$ cat config.mk
export PLATFORM = ihp-sg13g2
export DESIGN_NAME = lut_neuron_cfg_loader
export DESIGN_NICKNAME = d
export VERILOG_FILES = /design/src/rtl/lut_neuron_cfg_loader.sv
export SDC_FILE = /design/constraint.sdc
export NUM_CORES = 1
export LEC_CHECK = 0
export ABC_AREA = 0
export BUFFER_PORTS_ARGS = -buffer_cell sg13g2_buf_2
export CAP_MARGIN = 5
export CORE_MARGIN = 20
export CORE_UTILIZATION = 55
export DETAILED_ROUTE_END_ITERATION = 8
export PLACE_DENSITY_LB_ADDON = 0.08
export SLEW_MARGIN = 20
export SYNTH_ARGS = -nofsm -noshare
export SYNTH_HDL_FRONTEND = slang
export SYNTH_SLANG_ARGS = --single-unit
$ cat constraint.sdc
create_clock -name clk -period 2.41 [get_ports clk]
set_input_delay 0.3615 -clock clk [delete_from_list [all_inputs] [get_ports clk]]
set_output_delay 0.3615 -clock clk [all_outputs]
set_load 0.02 [all_outputs]
$ cat src/rtl/lut_neuron_cfg_loader.sv
// Runtime-loadable truth-table neuron: streams a table in over cfg_*,
// then serves registered lookups table[in_data] on in_*/out_*.
//   clk, rst           : clock, async active-high reset
//   cfg_start          : pulse, begin (re)load of the whole table
//   cfg_valid/cfg_data : config beat; cfg_ready high only while loading
//   cfg_done, cfg_err  : pulses, last beat taken / restart during load
//   table_ready        : table armed, lookups served
//   in_valid/in_data   : lookup request (index)
//   out_valid/out_data : lookup result, one cycle later
module lut_neuron_cfg_loader #(
    parameter int IN_BITS  = 6,
    parameter int OUT_BITS = 1,
    parameter int CFG_W    = 8
) (
    input  logic                clk,
    input  logic                rst,
    input  logic                cfg_start,
    input  logic                cfg_valid,
    input  logic [CFG_W-1:0]    cfg_data,
    output logic                cfg_ready,
    output logic                cfg_done,
    output logic                cfg_err,
    output logic                table_ready,
    input  logic                in_valid,
    input  logic [IN_BITS-1:0]  in_data,
    output logic                out_valid,
    output logic [OUT_BITS-1:0] out_data
);

    localparam int DEPTH  = 2 ** IN_BITS;
    localparam int TBITS  = DEPTH * OUT_BITS;
    localparam int NBEATS = (TBITS + CFG_W - 1) / CFG_W;
    localparam int CW     = $clog2(NBEATS + 1);
    localparam logic [CW-1:0] LAST = CW'(NBEATS - 1);

    typedef enum logic [1:0] {
        IDLE,
        LOAD,
        ARMED
    } state_t;

    state_t          state;
    state_t          state_n;
    logic [CW-1:0]   cnt;
    logic [CW-1:0]   cnt_n;
    logic            done_n;
    logic            err_n;
    logic            accept;
    logic            lookup;
    logic [TBITS-1:0] tbl;
    logic [DEPTH-1:0][OUT_BITS-1:0] entries;

    assign cfg_ready   = (state == LOAD);
    assign table_ready = (state == ARMED);
    // A restart in the same cycle as a beat wins; the beat is dropped.
    assign accept      = cfg_valid & cfg_ready & ~cfg_start;
    assign lookup      = in_valid & table_ready;
    assign entries     = tbl;

    always_ff @(posedge clk or posedge rst) begin
        if (rst) begin
            state    <= IDLE;
            cnt      <= '0;
            cfg_done <= 1'b0;
            cfg_err  <= 1'b0;
        end else begin
            state    <= state_n;
            cnt      <= cnt_n;
            cfg_done <= done_n;
            cfg_err  <= err_n;
        end
    end

    always_comb begin
        state_n = state;
        cnt_n   = cnt;
        done_n  = 1'b0;
        err_n   = 1'b0;
        unique case (state)
            IDLE: begin
                if (cfg_start) begin
                    state_n = LOAD;
                    cnt_n   = '0;
                end
            end
            LOAD: begin
                if (cfg_start) begin
                    err_n = 1'b1;
                    cnt_n = '0;
                end else if (accept) begin
                    cnt_n = cnt + 1'b1;
                    if (cnt == LAST) begin
                        done_n  = 1'b1;
                        state_n = ARMED;
                    end
                end
            end
            ARMED: begin
                if (cfg_start) begin
                    state_n = LOAD;
                    cnt_n   = '0;
                end
            end
            default: begin
                state_n = IDLE;
                cnt_n   = '0;
            end
        endcase
    end

    // Each table bit knows statically which beat and lane feed it, so
    // padding bits of the final beat simply have no destination.
    always_ff @(posedge clk or posedge rst) begin
        if (rst) begin
            tbl <= '0;
        end else if (accept) begin
            for (int b = 0; b < TBITS; b++) begin
                if (cnt == CW'(b / CFG_W)) begin
                    tbl[b] <= cfg_data[b % CFG_W];
                end
            end
        end
    end

    always_ff @(posedge clk or posedge rst) begin
        if (rst) begin
            out_valid <= 1'b0;
            out_data  <= '0;
        end else begin
            out_valid <= lookup;
            if (lookup) begin
                out_data <= entries[in_data];
            end
        end
    end

endmodule

$ cat ihp-sg13g2_excerpts/config.mk
# From ihp-sg13g2/config.mk (excerpt)
# The design's config.mk overrides what is set with ?=.
export DONT_USE_CELLS += \
sg13g2_lgcp_1 \
sg13g2_sighold \
sg13g2_slgcp_1 \
sg13g2_dfrbp_2
export MIN_ROUTING_LAYER    ?= Metal2
export MAX_ROUTING_LAYER    ?= Metal5
$ cat ihp-sg13g2_excerpts/tech.lef
# From ihp-sg13g2/lef/sg13g2_tech.lef (excerpt)
LAYER Metal1
  TYPE ROUTING ;
  DIRECTION HORIZONTAL ;
  PITCH 0.42 ;
  WIDTH 0.16 ;
END Metal1
LAYER Metal2
  TYPE ROUTING ;
  DIRECTION VERTICAL ;
  PITCH 0.48 ;
  WIDTH 0.20 ;
END Metal2
LAYER Metal3
  TYPE ROUTING ;
  DIRECTION HORIZONTAL ;
  PITCH 0.42 ;
  WIDTH 0.20 ;
END Metal3
LAYER Metal4
  TYPE ROUTING ;
  DIRECTION VERTICAL ;
  PITCH 0.48 ;
  WIDTH 0.20 ;
END Metal4
LAYER Metal5
  TYPE ROUTING ;
  DIRECTION HORIZONTAL ;
  PITCH 0.42 ;
  WIDTH 0.20 ;
END Metal5
# From ihp-sg13g2/lef/sg13g2_stdcell.lef (excerpt)
SITE CoreSite
  CLASS CORE ;
  SIZE 0.48 BY 3.78 ;
END CoreSite
$ cat ihp-sg13g2_excerpts/setRC.tcl
# From ihp-sg13g2/setRC.tcl (excerpt)
# Resistance in kohm and capacitance in pF, per um of wire. Final timing uses extracted values instead.
set_layer_rc -layer Metal2 -resistance 2.53519E-03 -capacitance 1.69121E-04
set_layer_rc -layer Metal3 -resistance 1.54329E-03 -capacitance 1.82832E-04
set_layer_rc -layer Metal4 -resistance 6.31424E-04 -capacitance 1.66454E-04
set_layer_rc -layer Metal5 -resistance 6.84051E-04 -capacitance 8.57431E-05
set_wire_rc -signal -resistance 2.07259E-03 -capacitance 1.73072E-04
set_wire_rc -clock -resistance 2.48603E-03 -capacitance 1.44812E-04
$ cat ihp-sg13g2_excerpts/cells.lib
/* An excerpt, not the whole library; the values are those that the flow read. Cells: for some kinds
   of gate, the type with the most instances after synthesis (run 1). It also covers part of the
   worst setup path after synthesis (run 1). Delay tables are given for some arcs of that path, cut
   to the rows and columns near its slews and loads. Where several tables fit an arc's edges, the
   slowest sets its delay; tables that set no delay on this path are left out. Everything else is
   left out. */
/* ihp-sg13g2/lib/sg13g2_stdcell_typ_1p20V_25C.lib */
library (sg13g2_stdcell_typ_1p20V_25C) {
  delay_model : table_lookup;
  capacitive_load_unit (1,pf);
  leakage_power_unit : "1pW";
  time_unit : "1ns";
  voltage_unit : "1V";
  nom_temperature : 25;
  nom_voltage : 1.2;
  operating_conditions (sg13g2_stdcell_typ_1p20V_25C) {
    process : 1;
    temperature : 25;
    voltage : 1.2;
  }
  lu_table_template (TIMING_DELAY_7x7ds1) {
    variable_1 : input_net_transition;
    variable_2 : total_output_net_capacitance;
  }
  cell (sg13g2_a21oi_1) {
    area : 9.072;
    pin (Y) {
      direction : "output";
      function : "!((A1*A2)+B1)";
      timing () {
        related_pin : "A2";
        timing_sense : negative_unate;
        timing_type : combinational;
        cell_fall (TIMING_DELAY_7x7ds1) {
          index_1 ("0.0186, 0.0966");
          index_2 ("0.001, 0.0234");
          values ( \
            "0.0437264, 0.138243", \
            "0.0725252, 0.175583" \
          );
        }
      }
    }
    pin (A1) {
      direction : "input";
      capacitance : 0.00301392;
      rise_capacitance : 0.00298592;
      fall_capacitance : 0.00304192;
    }
    pin (A2) {
      direction : "input";
      capacitance : 0.00304949;
      rise_capacitance : 0.00309582;
      fall_capacitance : 0.00300316;
    }
    pin (B1) {
      direction : "input";
      capacitance : 0.00287829;
      rise_capacitance : 0.0029488;
      fall_capacitance : 0.00280779;
    }
  }
  cell (sg13g2_a22oi_1) {
    area : 10.8486;
    pin (Y) {
      direction : "output";
      function : "!((A1*A2)+(B1*B2))";
      timing () {
        related_pin : "B1";
        timing_sense : negative_unate;
        timing_type : combinational;
        when : "(A1 * !A2)";
        cell_rise (TIMING_DELAY_7x7ds1) {
          index_1 ("0.0186, 0.0966");
          index_2 ("0.001, 0.0234, 0.039");
          values ( \
            "0.0570122, 0.189285, 0.279486", \
            "0.0875936, 0.225227, 0.315707" \
          );
        }
      }
    }
    pin (A1) {
      direction : "input";
      capacitance : 0.00310361;
      rise_capacitance : 0.00308057;
      fall_capacitance : 0.00312665;
    }
    pin (A2) {
      direction : "input";
      capacitance : 0.00309569;
      rise_capacitance : 0.00314706;
      fall_capacitance : 0.00304433;
    }
    pin (B1) {
      direction : "input";
      capacitance : 0.00303787;
      rise_capacitance : 0.00317505;
      fall_capacitance : 0.0029007;
    }
    pin (B2) {
      direction : "input";
      capacitance : 0.00301539;
      rise_capacitance : 0.00307879;
      fall_capacitance : 0.002952;
    }
  }
  cell (sg13g2_and4_1) {
    area : 14.5152;
    pin (X) {
      direction : "output";
      function : "(A*B*C*D)";
      timing () {
        related_pin : "C";
        timing_sense : positive_unate;
        timing_type : combinational;
        cell_rise (TIMING_DELAY_7x7ds1) {
          index_1 ("0.0186, 0.0966");
          index_2 ("0.001, 0.0234, 0.039");
          values ( \
            "0.135677, 0.218892, 0.264012", \
            "0.163985, 0.247489, 0.292928" \
          );
        }
      }
    }
    pin (A) {
      direction : "input";
      capacitance : 0.00236977;
      rise_capacitance : 0.0023564;
      fall_capacitance : 0.00238314;
    }
    pin (B) {
      direction : "input";
      capacitance : 0.00249579;
      rise_capacitance : 0.00253026;
      fall_capacitance : 0.00246131;
    }
    pin (C) {
      direction : "input";
      capacitance : 0.00249119;
      rise_capacitance : 0.00253497;
      fall_capacitance : 0.00244741;
    }
    pin (D) {
      direction : "input";
      capacitance : 0.00249915;
      rise_capacitance : 0.00255237;
      fall_capacitance : 0.00244592;
    }
  }
  cell (sg13g2_buf_4) {
    area : 14.5152;
    pin (X) {
      direction : "output";
      function : "A";
      timing () {
        related_pin : "A";
        timing_sense : positive_unate;
        timing_type : combinational;
        cell_rise (TIMING_DELAY_7x7ds1) {
          index_1 ("0.0186, 0.0966");
          index_2 ("0.001, 0.0936, 0.156");
          values ( \
            "0.0708627, 0.146472, 0.190494", \
            "0.112562, 0.189354, 0.233147" \
          );
        }
      }
    }
    pin (A) {
      direction : "input";
      capacitance : 0.00370215;
      rise_capacitance : 0.0038592;
      fall_capacitance : 0.00354511;
    }
  }
  cell (sg13g2_buf_8) {
    area : 23.5872;
    cell_leakage_power : 692.69;
    pin (X) {
      direction : "output";
      function : "A";
    }
    pin (A) {
      direction : "input";
      capacitance : 0.00856578;
      rise_capacitance : 0.00870885;
      fall_capacitance : 0.00842272;
    }
  }
  cell (sg13g2_dfrbpq_1) {
    area : 48.9888;
    cell_leakage_power : 510.516;
    pin (Q) {
      direction : "output";
      function : "IQ";
    }
    pin (CLK) {
      direction : "input";
      capacitance : 0.00276968;
      rise_capacitance : 0.00296935;
      fall_capacitance : 0.00253673;
    }
    pin (D) {
      direction : "input";
      capacitance : 0.00141962;
      rise_capacitance : 0.00140953;
      fall_capacitance : 0.00142972;
    }
    pin (RESET_B) {
      direction : "input";
      capacitance : 0.00508666;
      rise_capacitance : 0.00509659;
      fall_capacitance : 0.00507838;
    }
    ff (IQ,IQN) {
      clear : "RESET_B'";
      clocked_on : "CLK";
      next_state : "D";
    }
  }
  cell (sg13g2_mux2_1) {
    area : 18.144;
    cell_leakage_power : 246.339;
    pin (X) {
      direction : "output";
      function : "(!S*A0)+(S*A1)";
      timing () {
        related_pin : "A0";
        timing_sense : positive_unate;
        timing_type : combinational;
        cell_fall (TIMING_DELAY_7x7ds1) {
          index_1 ("0.0186, 0.0966");
          index_2 ("0.001, 0.0234");
          values ( \
            "0.0971854, 0.171616", \
            "0.128783, 0.204304" \
          );
        }
      }
    }
    pin (A0) {
      direction : "input";
      capacitance : 0.00278055;
      rise_capacitance : 0.00282301;
      fall_capacitance : 0.00273808;
    }
    pin (A1) {
      direction : "input";
      capacitance : 0.00288461;
      rise_capacitance : 0.0029269;
      fall_capacitance : 0.00284232;
    }
    pin (S) {
      direction : "input";
      capacitance : 0.00505031;
      rise_capacitance : 0.00509659;
      fall_capacitance : 0.00500403;
    }
  }
  cell (sg13g2_mux4_1) {
    area : 38.1024;
    pin (X) {
      direction : "output";
      function : "(A0*(!S0*!S1))+(A1*(S0*!S1))+(A2*(!S0*S1))+(A3*(S0*S1))";
      timing () {
        related_pin : "S0";
        timing_sense : negative_unate;
        timing_type : combinational;
        when : "(A2 * !A3 * S1)";
        cell_fall (TIMING_DELAY_7x7ds1) {
          index_1 ("0.0186, 0.0966");
          index_2 ("0.001, 0.0234");
          values ( \
            "0.194835, 0.275779", \
            "0.234428, 0.315231" \
          );
        }
      }
    }
    pin (A0) {
      direction : "input";
      capacitance : 0.0027824;
      rise_capacitance : 0.00282588;
      fall_capacitance : 0.00273892;
    }
    pin (A1) {
      direction : "input";
      capacitance : 0.00275974;
      rise_capacitance : 0.00280055;
      fall_capacitance : 0.00271894;
    }
    pin (A2) {
      direction : "input";
      capacitance : 0.00278105;
      rise_capacitance : 0.0028228;
      fall_capacitance : 0.0027393;
    }
    pin (A3) {
      direction : "input";
      capacitance : 0.00284281;
      rise_capacitance : 0.00288339;
      fall_capacitance : 0.00280222;
    }
    pin (S0) {
      direction : "input";
      capacitance : 0.00824878;
      rise_capacitance : 0.00983066;
      fall_capacitance : 0.0066669;
    }
    pin (S1) {
      direction : "input";
      capacitance : 0.00501805;
      rise_capacitance : 0.0050733;
      fall_capacitance : 0.0049628;
    }
  }
  cell (sg13g2_nor2b_1) {
    area : 9.072;
    cell_leakage_power : 130.258;
    pin (Y) {
      direction : "output";
      function : "!(A+!B_N)";
    }
    pin (A) {
      direction : "input";
      capacitance : 0.00292348;
      rise_capacitance : 0.00299738;
      fall_capacitance : 0.00284958;
    }
    pin (B_N) {
      direction : "input";
      capacitance : 0.00226593;
      rise_capacitance : 0.00229613;
      fall_capacitance : 0.00223574;
    }
  }
}
; ---- After elaboration in Yosys (flattened, before gate mapping)
; Cells that the tools add are included.
[totals]
wordCells = 64
reg_bits = 74
in_bits = 19
[classes]
reduce_logical = 13
eq_ne = 14
n_lt_le_gt_ge = 1
n_addsub = 1
bitwise_logic = 4
mux = 17
[ops]
columns = operator, count
row1 = 2-bit AND reduction, 9
row2 = "4-bit by 3-bit == test with 1-bit output, second input constant", 4
row3 = 4-bit two-way mux, 3
row4 = "4-bit by 2-bit == test with 1-bit output, second input constant", 2
row5 = 2-bit two-way mux, 4
row6 = 4-bit case mux with 2 select lines, 1
row7 = "6-bit by 7-bit < comparator with 1-bit output, second input constant", 1
row8 = 1-bit two-way mux, 7
row9 = 1-bit binary-select mux with 6-bit select, 1
row10 = "2-bit by 1-bit inequality test with 1-bit output, second input constant", 3
row11 = "4-bit by 1-bit adder with 4-bit output, second input constant", 1
row12 = "4-bit by 1-bit == test with 1-bit output, second input constant", 1
row13 = 4-bit zero test, 1
row14 = 2-bit case mux with 2 select lines, 1
row15 = 4-bit AND reduction, 1
row16 = 1-bit AND, 3
row17 = "3-bit by 2-bit inequality test with 1-bit output, second input constant", 1
row18 = "2-bit by 1-bit == test with 1-bit output, second input constant", 1
row19 = "2-bit == test, second input constant", 1
row20 = 2-bit zero test, 1
row21 = "2-bit inequality test, second input constant", 1
row22 = 2-bit OR reduction, 1
row23 = 1-bit NOT, 1

; ---- Depth between registers and ports, before layout
; Gate-level depths: netlist (run 1).
[depth]
word_depth = 6
ltp_mapped = 6

; ---- Worst setup path after synthesis (run 1)
; OpenSTA, ideal clock, no wires.
[synth_timing]
path_type = input port to flip-flop
start = input port in_data[2]
end = register out_data
t_arrival_ps = 1116
setup_slack_ps = 1172
n_path_buf = 1
setup_ps = 122
path_stages = 6
cell_sequence = buf_4 > mux4_1 > mux2_1 > a22oi_1 > and4_1 > a21oi_1
[synth_via]
elab_chain_cells = 2
[synth_rtl]
columns = element, line
row1 = "start, declared", 25  ; input logic [IN_BITS-1:0] in_data,
row2 = 1-bit binary-select mux with 6-bit select, 132  ; out_data <= entries[in_data];
row3 = 1-bit two-way mux (not written as such), 132
row4 = "end signal, assigned", 132
row5 = "end, declared", 27  ; output logic [OUT_BITS-1:0] out_data
; No other way between the ends. The select of a mux whose other input is x is not followed.
; A chain may end at the register's enable or synchronous reset.

; ---- Worst setup path after layout (run 1)
[layout_timing]
start = register state[1]
end = register tbl[45], in the netlist entries[45]
[layout_via]
elab_chain_cells = 4
[layout_rtl]
columns = element, line
row1 = "start, declared", 42  ; state_t state;
row2 = "start signal, assigned", 67  ; state <= state_n;
row3 = 2-bit by 1-bit == test with 1-bit output, 53  ; assign cfg_ready = (state == LOAD);
row4 = 1-bit AND (2 in series), 56  ; assign accept = cfg_valid & cfg_ready & ~cfg_start;
row5 = 2-bit AND reduction (no source line), n/a
row6 = "end signal, assigned by index", 119  ; tbl[b] <= cfg_data[b % CFG_W];
row7 = "end, declared", 50  ; logic [TBITS-1:0] tbl;
; No other way between the ends.

; ---- Cells and area after synthesis (run 1), for the excerpt's cell types
[synth_cells_by_type]
columns = cell_type, count, total_area_um2
row1 = dfrbpq_1, 74, 3625.2
row2 = mux2_1, 60, 1088.6
row3 = mux4_1, 18, 685.8
row4 = nor2b_1, 7, 63.5
row5 = buf_8, 6, 141.5
row6 = buf_4, 5, 72.6
row7 = a21oi_1, 5, 45.4
row8 = a22oi_1, 2, 21.7
row9 = and4_1, 1, 14.5
row10 = other types (15), 50, 540.7
row11 = all cells, 228, 6299.5

; ---- Slew, load and delay along the worst setup path after synthesis (run 1)
; OpenSTA, ideal clock, no wires.
[synth_launch]
path_type = input port to flip-flop
input_arrival_ns = 0.3615
[synth_arcs]
columns = cell_type, pins, edge_in_out, in_slew_ns, load_cap_pF, arc_delay_ns, out_arrival_ns
row1 = buf_4, A to X, rise to rise, 0.0000, 0.0745, 0.1207, 0.4822
row2 = mux4_1, S0 to X, rise to fall, 0.0886, 0.0027, 0.2366, 0.7189
row3 = mux2_1, A0 to X, fall to fall, 0.0378, 0.0029, 0.1113, 0.8302
row4 = a22oi_1, B1 to Y, fall to rise, 0.0354, 0.0025, 0.0727, 0.9029
row5 = and4_1, C to X, rise to rise, 0.0641, 0.0031, 0.1600, 1.0629
row6 = a21oi_1, A2 to Y, rise to fall, 0.0394, 0.0014, 0.0533, 1.1162
[synth_capture]
t_arrival_ns = 1.1162
t_required_ns = 2.2880
setup_slack_ns = 1.1718

==> impl_metrics.py, run 1 <==
metrics = {
    "synthesis": {
        "yosysSeqAreaShare": 0.5755,
        "syn_nets": 247,
        "yosys-top-cells-area": "dfrbpq_1 (58%), mux2_1 (17%), mux4_1 (11%)",
        "synth.top_cell.area_share": 0.5755,
        "yosys.cell_count.top_type": "dfrbpq_1",
        "synth_area_mm2": 0.006300,
        "synth-main-ff-cell": "dfrbpq_1",
        "netlist_instances": 228,
        "yosysWarningCount": 1,
        "postSynthAreaPerCell_um2": 27.63,
        "ys_ff_latch": 74,
        "synth_common_cells": "dfrbpq_1 (74), mux2_1 (60), mux4_1 (18)",
        "synth_top_area_cell": "dfrbpq_1",
        "yosysUniqueCellTypes": 24,
    },
    "setup_path": {
        "path_max_fanout": 8,
        "cpPeakStageDelay_ns": 0.41,
        "crit_buf_inv": 0,
        "required_ns": 2.62,
        "critPathTopFamily": "simple AND/OR/NAND/NOR gates",
        "worstSetupStartpointType": "flop",
        "path_class": "reg2reg",
        "worstPathArrival_ns": 1.67,
        "end_kind": "flop",
        "ff2ff_setup_slack_ns": 0.94,
        "worstPathCellList": "nand3b_1, nor3_2, nand2_1, nor2b_1, mux2_2",
        "slowest_stage": "nor2b_1",
    },
    "power": {
        "finalPower_mw": 2.926,
        "ir_drop_v": 0.002246,
        "powerDensity_mw_per_mm2": 427.8,
        "power.leakage_nw": 300.4,
    },
    "layout": {
        "area_growth_pct": 8.583,
        "layout.cells.non_filler": 279,
        "fin_area_mm2": 0.006840,
        "fin_nets": 294,
        "fillCellCount": 493,
        "layout-drive-gt1-share": 0.2007,
        "num_antenna_cells": 0,
    },
    "timing": {
        "max_freq_mhz": 682.4,
        "rsz0062_at_grt": "no",
        "drv_fanout": 1,
        "fin_tns_setup_ns": 0,
        "tightest_slew_ns": 0.4581,
        "hold_viol": 0,
        "skew_ns": 0.004262,
        "relSlewSlack": 0.8173,
        "min_period_ns": 1.466,
        "finalMaxSlewViolations": 0,
        "finalCritPeriodShare": 0.6081,
        "holdWs_ns": 0.2147,
        "setup_violations": 0,
    },
    "hold_path": {
        "hold_class": "in2reg",
    },
    "global_route": {
        "antenna_found_initial": 0,
        "grt.overflow.total": 0,
        "grt_pass1_vias": 2245,
        "grt_use_total": 0.06416,
        "grt_max_degree": 17,
        "grt_pass1_wl_mm": 15.18,
    },
    "placement": {
        "port_buffers": 24,
        "place.gp.congestion": 0.5020,
        "post-place-cells": 256,
        "post_dp_cell_area_mm2": 0.006416,
        "dpl.hpwl_mm": 6.717,
    },
    "run": {
        "maxCapViolations": 0,
    },
    "clock_network": {
        "htreeDepth": 4,
        "numCtsBuffers": 17,
        "post-cts-setup-buffer-count": 0,
        "cts-resized-gates": 0,
        "root_buffer": "buf_4",
        "ctsHoldBuffers": 0,
        "path_clk_slew_ns": 0.03,
        "cts.sinks": 74,
        "cts_buffer_depth": 2,
        "clk_latency_ns": 0.33,
        "cts_tree": "done",
    },
    "floorplanning": {
        "fp.dieArea_mm2": 0.02161,
        "io_pins": 25,
        "start_util": 0.5792,
        "die_x_um": 147.0,
        "fp.coreArea_mm2": 0.01088,
        "rows": 27,
        "n_tap_cell": 0,
        "die_h_um": 147.0,
    },
    "outcome": {
        "status": "finished with violations",
        "violations": "max-fanout violations",
    },
    "route": {
        "routed_wl_mm": 9.456,
        "drt-wirelength-per-cell_um": 33.89,
        "drtPass1Iterations": 4,
        "drc_errors": 0,
        "drtAntennaViolNets": 0,
        "drtIter0Drc": 73,
        "vias_per_cell": 7.000,
        "via_count": 1953,
    },
}
==> final timing paths <==
check | startpoint | end | cells after the start
worst max-delay path | state[1] | entries[45] | 5
worst min-delay path | cfg_start | cnt[1] | 2
max in group asynchronous | rst | entries[31] | 5
worst min register to register | out_data | out_data | 2
worst max register to register | state[1] | entries[45] | 5
min in group asynchronous | rst | entries[11] | 3
==> cell type report <==
type,count,area [um2],area share
sequential,74,3625,0.5300
multi-input combinational,137,2426,0.3546
clock buffer,17,391.9,0.05729
timing repair buffer,40,337.5,0.04934
clock inverter,6,32.66,0.004775
inverter,5,27.22,0.003979
==> state kept, by name, indices dropped and copies added, names as in the netlist <==
name and flops:
out_data 1, state 2, cfg_done 1, entries 64, cnt 4, cfg_err 1
out_valid 1
==> cells by family after synthesis <==
family,share of synthesized area
AO/OA/AOI/OAI,0.01929
flip-flops,0.5755
buffers and inverters,0.03946
multiplexers,0.3102
AND/OR/NAND/NOR,0.05559
==> through the flow <==
step / util / worst slack (ns)
global route: 0.6290 / 0.8151
floorplan: - / 0.5528
global placement: 0.5899 / 0.7544
CTS: 0.6290 / 0.9237
detailed placement: 0.5899 / 0.7497
finish: 0.6290 / 0.9445
==> layout by cell type, fill, tap and decap left out, types with 6 or more instances in the layout <==
cell / netlist / final
dfrbpq_1: 74 / 74
mux2_1: 60 / 60
buf_2: 0 / 26
mux4_1: 18 / 18
buf_8: 6 / 16
buf_1: 1 / 14
inv_1: 5 / 11
mux2_2: 9 / 9
nor2b_1: 7 / 7
nor2_1: 6 / 6
o21ai_1: 6 / 6
==> where the power goes <==
| part | internal (mW) | switching [mW] | total (mW) |
|---|---|---|---|
| Combinational | 0.141 | 0.0779 | 0.219 |
| Clock | 0.507 | 0.326 | 0.833 |
| Sequential | 1.83 | 0.0445 | 1.87 |
==> worst reg2reg max path: stages (launching register included) <==
cell	delay, ns
dfrbpq_1	0.22
nand3b_1	0.18
nor3_2	0.11
nand2_1	0.16
nor2b_1	0.41
mux2_2	0.27
==> metal layers <==
metal / wire (um) / up-vias / track usage
Metal5: 0 / - / 0
Metal4: 10 / 0 / 0
Metal3: 4616 / 3 / 0.1143
Metal2: 4829 / 938 / 0.1455
Metal1: - / 1012 / -
Power figures use the tool's default switching activity.
==> run 2: changes to the inputs <==
ABC_AREA = 1   (was 0)
clock period = 1.4 ns   (was 2.41 ns; I/O delays follow)
==> impl_metrics.py, run 2 <==
metrics = {
    "layout": {
        "layout_commonest_cell": "nand2_1",
        "layout-drive-gt1-share": 0.1398,
        "layout.cells.non_filler": 508,
        "largest_reg_flops": 64,
        "fin_nets": 523,
        "regArea_mm2": 0.003625,
        "fillCellCount": 605,
        "layout_common_cells": "nand2_1 (129), o21ai_1 (75), dfrbpq_1 (74)",
        "multi_input_area_mm2": 0.002478,
        "area_growth_pct": 13.72,
        "num_antenna_cells": 0,
        "final_core_util": 0.6457,
    },
    "route": {
        "drtPass1Iterations": 4,
        "top_layer": "Metal4",
        "drtAntennaViolNets": 0,
        "drtIter0Drc": 157,
        "route.metal4.wl_um": 557,
        "wl_metal3_mm": 5.379,
        "drt-wirelength-per-cell_um": 24.27,
        "vias_per_cell": 6.096,
        "drc_errors": 0,
        "via_count": 3097,
        "routed_wl_mm": 12.33,
        "wl_metal2_mm": 6.394,
    },
    "timing": {
        "finalCritPeriodShare": 0.9228,
        "tightest_slew_ns": 0.2867,
        "skew_ns": 0.009009,
        "finalMaxSlewViolations": 0,
        "rsz0062_at_grt": "yes",
        "relSlewSlack": 0.8857,
        "max_freq_mhz": 774.1,
        "drv_fanout": 1,
        "hold_viol": 0,
        "setup_violations": 0,
        "min_period_ns": 1.292,
        "holdWs_ns": 0.07616,
    },
    "power": {
        "power.leakage_nw": 291.7,
        "power_frac_seq": 0.629,
        "p_sw_frac": 0.2073,
        "comb_power_share": 0.140,
        "intPower_mw": 4.962,
        "clkPwrFrac": 0.230,
        "powerDensity_mw_per_mm2": 844.5,
        "finalPower_mw": 6.261,
        "ir_drop_v": 0.01783,
        "p_switching_mw": 1.298,
    },
    "clock_network": {
        "cts_buffer_depth": 2,
        "ctsHoldBuffers": 0,
        "clk_latency_ns": 0.34,
        "cts_tree": "done",
        "root_buffer": "buf_4",
        "path_clk_slew_ns": 0.04,
        "cts.sinks": 74,
        "htreeDepth": 4,
        "numCtsBuffers": 17,
    },
    "synthesis": {
        "yosysSeqAreaShare": 0.5561,
        "synth_common_cells": "nand2_1 (129), o21ai_1 (75), dfrbpq_1 (74)",
        "synth-main-ff-cell": "dfrbpq_1",
        "synth.top_cell.area_share": 0.5561,
        "syn_nets": 446,
        "postSynthAreaPerCell_um2": 15.27,
        "yosysUniqueCellTypes": 21,
        "synth_top_area_cell": "dfrbpq_1",
        "yosys-top-cells-area": "dfrbpq_1 (56%), nand2_1 (14%), o21ai_1 (10%)",
        "yosys.cell_count.top_type": "nand2_1",
        "netlist_instances": 427,
        "synth_area_mm2": 0.006519,
        "ys_ff_latch": 74,
        "yosysWarningCount": 1,
    },
    "floorplanning": {
        "fp.dieArea_mm2": 0.02216,
        "die_h_um": 148.9,
        "die_x_um": 148.9,
        "n_tap_cell": 0,
        "start_util": 0.5678,
        "io_pins": 25,
        "rows": 28,
        "fp.coreArea_mm2": 0.01148,
    },
    "setup_path": {
        "required_ns": 1.61,
        "cp-endpoint": "entries[44]",
        "worstReg2RegEnd": "entries[44]",
        "path_max_fanout": 5,
        "worstSetupStartpointType": "flop",
        "critPathTopFamily": "simple AND/OR/NAND/NOR gates",
        "path_class": "reg2reg",
        "worstPathArrival_ns": 1.50,
        "cpPeakStageDelay_ns": 0.23,
        "r2r-start": "state[0]",
        "crit_buf_inv": 3,
        "slowest_stage": "dfrbpq_1",
        "crit_path_start": "state[0]",
        "path_depth": 9,
        "worstPathCellList": "inv_4, nor2_2, nand2_2, nor2_2, inv_2, nor3_2, nand2_2, buf_1, o21ai_1",
        "ff2ff_setup_slack_ns": 0.11,
        "end_kind": "flop",
        "reg2regPathDepth": 9,
    },
    "placement": {
        "port_buffers": 24,
        "place.gp.congestion": 0.4814,
        "post-place-cells": 484,
        "dpl.hpwl_mm": 9.162,
    },
    "global_route": {
        "grt_use_total": 0.08132,
        "grt.overflow.total": 0,
        "grt_pass1_vias": 2984,
        "antenna_found_initial": 0,
        "grt_pass1_wl_mm": 19.55,
        "grt_max_degree": 17,
    },
    "hold_path": {
        "hold_class": "in2reg",
    },
    "outcome": {
        "violations": "max-fanout violations",
        "status": "finished with violations",
    },
    "run": {
        "maxCapViolations": 0,
    },
}
==> run 2: cell count changes in the layout (fill, tap and decap cells not counted), sizes merged, moves of 2 or more <==
| cell | delta |
|---|---|
| a21oi | +6 |
| and2 | -5 |
| buf | +35 |
| inv | +36 |
| mux2 | -69 |
| mux4 | -18 |
| nand2 | +134 |
| nand2b | +8 |
| nand3 | +42 |
| nand4 | -2 |
| nor2b | -7 |
| o21ai | +69 |
==> run 2: worst min-delay path by stage <==
stage	end	start	cells after the start	slack [ns]
floorplan	cfg_err	state[1]	1	0.26
global placement	cfg_err	state[1]	1	0.28
detailed placement	entries[33]	entries[33]	2	0.28
CTS	cfg_err	cfg_start	3	0.06
global route	out_valid	in_valid	3	0.07
finish	cfg_err	cfg_start	3	0.08
==> run 2: timing repair <==
| action | in CTS | in global routing |
|---|---|---|
| endpoints found under the setup margin | 0 | 19 |
| setup buffers | 0 | 1 |
| resized for setup | 0 | 6 |
==> run 2: logic make-up (layout without fill, tap and decap cells) <==
family / after synthesis / after routing / share of synthesized area
AOI/OAI and AO/OA: 88 / 88 / 0.1233
buffers and inverters: 58 / 139 / 0.06374
DFF: 74 / 74 / 0.5561
and+or+nand+nor: 207 / 207 / 0.2569
==> run 2: final cells by class <==
type	instances	area share
flip-flops and latches	74	0.4890
multi-input cells	295	0.3343
repair buffers	75	0.08811
clock buffers	17	0.05286
inverters	41	0.03133
clock inverters	6	0.004405
==> run 2: worst register-to-register path, stage delays in order (launching register included) <==
cell      delay [ns]
dfrbpq_1        0.23
inv_4           0.05
nor2_2          0.08
nand2_2         0.08
nor2_2          0.09
inv_2           0.05
nor3_2          0.19
nand2_2         0.14
buf_1           0.15
o21ai_1         0.11
==> run 2: metrics by stage <==
stage	TNS [ns]	setup slack [ns]	area [um2]
6_report	0	0.1081	7414
5_1_grt	-0.03811	-0.01711	7414
4_1_cts	0	0.09621	7376
3_5_place_dp	0	0.09632	6951
3_3_place_gp	0	0.1213	6951
2_1_floorplan	0	0.2113	6521
==> run 2: metal layers <==
| layer | up-vias | track usage |
|---|---|---|
| Metal1 | 1604 | - |
| Metal2 | 1418 | 0.2143 |
| Metal3 | 75 | 0.1215 |
| Metal4 | 0 | 0.001273 |
| Metal5 | - | 0 |
==> run 2: power groups by stage <==
| stage | clock network (mW) | registers (mW) | logic (mW) |
|---|---|---|---|
| after floorplan | 0 | 3.90 | 0.655 |
| after global placement | 0 | 3.97 | 0.822 |
| after detailed placement | 0 | 3.97 | 0.851 |
| after CTS | 1.46 | 3.94 | 0.858 |
| after global routing | 1.55 | 3.99 | 1.00 |
| final | 1.44 | 3.94 | 0.877 |
==> run 3: changes to the inputs <==
ABC_AREA = default   (was 1)
==> impl_metrics.py, run 3 (synthesis results as in run 1) <==
metrics = {
    "timing": {
        "setup_violations": 0,
        "tightest_slew_ns": 0.2565,
        "skew_ns": 0.005213,
        "finalCritPeriodShare": 0.9280,
        "min_period_ns": 1.299,
        "relSlewSlack": 0.8977,
        "rsz0062_at_grt": "no",
        "fin_tns_setup_ns": 0,
        "drv_fanout": 1,
        "holdWs_ns": 0.05850,
        "hold_viol": 0,
        "finalMaxSlewViolations": 0,
        "max_freq_mhz": 769.7,
    },
    "floorplanning": {
        "die_x_um": 147.0,
        "rows": 27,
        "die_h_um": 147.0,
        "n_tap_cell": 0,
        "io_pins": 25,
        "fp.dieArea_mm2": 0.02161,
        "fp.coreArea_mm2": 0.01088,
        "start_util": 0.5792,
    },
    "setup_path": {
        "worstPathCellList": "nand3b_1, nor3_2, nor2b_2, nor2b_2, mux2_1",
        "end_kind": "flop",
        "ff2ff_setup_slack_ns": 0.10,
        "slowest_stage": "nor2b_2",
        "worstSetupStartpointType": "flop",
        "cpPeakStageDelay_ns": 0.28,
        "crit_top_cell": "nor2b_2",
        "required_ns": 1.61,
        "reg2regPathDepth": 5,
        "path_class": "reg2reg",
        "r2r-start": "state[0]",
        "worstReg2RegEnd": "entries[31]",
        "worstPathArrival_ns": 1.51,
        "path_max_fanout": 8,
    },
    "outcome": {
        "status": "finished with violations",
        "violations": "max-fanout violations",
    },
    "clock_network": {
        "cts_buffer_depth": 2,
        "htreeDepth": 4,
        "root_buffer": "buf_4",
        "cts-resized-gates": 0,
        "path_clk_slew_ns": 0.03,
        "cts_tree": "done",
        "numCtsBuffers": 17,
        "clk_latency_ns": 0.34,
        "ctsHoldBuffers": 0,
        "cts.sinks": 74,
        "post-cts-setup-buffer-count": 0,
    },
    "power": {
        "power_frac_seq": 0.639,
        "p_switching_mw": 0.7746,
        "power.leakage_nw": 291.9,
        "ir_drop_v": 0.004861,
        "finalPower_mw": 5.050,
        "comb_power_share": 0.078,
        "p_sw_frac": 0.1534,
        "intPower_mw": 4.275,
        "powerDensity_mw_per_mm2": 722.9,
        "clkPwrFrac": 0.283,
    },
    "layout": {
        "largest_reg_flops": 64,
        "fin_area_mm2": 0.006985,
        "fin_nets": 304,
        "num_antenna_cells": 0,
        "layout-drive-gt1-share": 0.2353,
        "fillCellCount": 496,
        "layout_common_cells": "dfrbpq_1 (74), mux2_1 (60), buf_2 (31)",
        "layout_commonest_cell": "dfrbpq_1",
        "area_growth_pct": 10.89,
    },
    "hold_path": {
        "min_from": "cfg_start",
        "worstHoldEndpoint": "cnt[1]",
        "hold_class": "in2reg",
        "min_path_cells": 2,
    },
    "route": {
        "drc_errors": 0,
        "drtPass1Iterations": 4,
        "drtIter0Drc": 71,
        "routed_wl_mm": 10.01,
        "vias_per_cell": 6.976,
        "via_count": 2016,
        "drt-wirelength-per-cell_um": 34.64,
        "drtAntennaViolNets": 0,
    },
    "placement": {
        "dpl.hpwl_mm": 7.085,
        "place.gp.congestion": 0.4983,
        "port_buffers": 24,
        "post_dp_cell_area_mm2": 0.006561,
    },
    "global_route": {
        "grt_use_total": 0.06639,
        "grt.overflow.total": 0,
        "antenna_found_initial": 0,
        "grt_pass1_wl_mm": 15.50,
        "grt_max_degree": 17,
        "grt_pass1_vias": 2241,
    },
    "run": {
        "maxCapViolations": 0,
    },
}
## run 3: cell type report
type                    instances  area [um2]  area share
multi-input cells             137        2426      0.3473
clock inverters                 6       32.66    0.004675
inverters                       5       29.03    0.004156
repair buffers                 50       480.8     0.06883
clock buffers                  17       391.9     0.05610
flip-flops and latches         74        3625      0.5190
## run 3: power groups by stage
stage	combinational, mW	sequential, mW	clock (mW)
2_1_floorplan	0.298	3.23	0
3_3_place_gp	0.385	3.26	0
3_5_place_dp	0.393	3.26	0
4_1_cts	0.396	3.23	1.45
5_1_grt	0.419	3.24	1.54
6_report	0.393	3.23	1.43
## run 3: how the worst max path moves through the flow
stage | startpoint | endpoint
final | state[0] | entries[31]
after global routing | state[0] | entries[31]
after CTS | state[0] | entries[31]
after detailed placement | cfg_valid | entries[31]
after global placement | cfg_valid | entries[31]
after floorplan | in_data[2] | out_data
## run 3: per-layer routing
layer | vias to the layer above | routed length [um] | global-route usage
Metal3 | 16 | 4885 | 0.1148
Metal4 | 0 | 80 | 0.001070
Metal1 | 1035 | - | -
Metal2 | 965 | 5046 | 0.1541
Metal5 | - | 0 | 0
## run 3: worst max-delay path, delay by kind of cell, from the launching register on
family | cells | cell delay (ns)
and+or+nand+nor | 4 | 0.72
muxes | 1 | 0.22
DFF | 1 | 0.24
## run 3: metrics by stage
stage / std cells / setup WS [ns] / util
floorplan: 228 / 0.3133 / -
global placement: 266 / 0.09801 / 0.6033
detailed placement: 266 / 0.07874 / 0.6033
CTS: 289 / 0.09979 / 0.6423
global route: 289 / 0.006939 / 0.6423
finish: 289 / 0.1008 / 0.6423
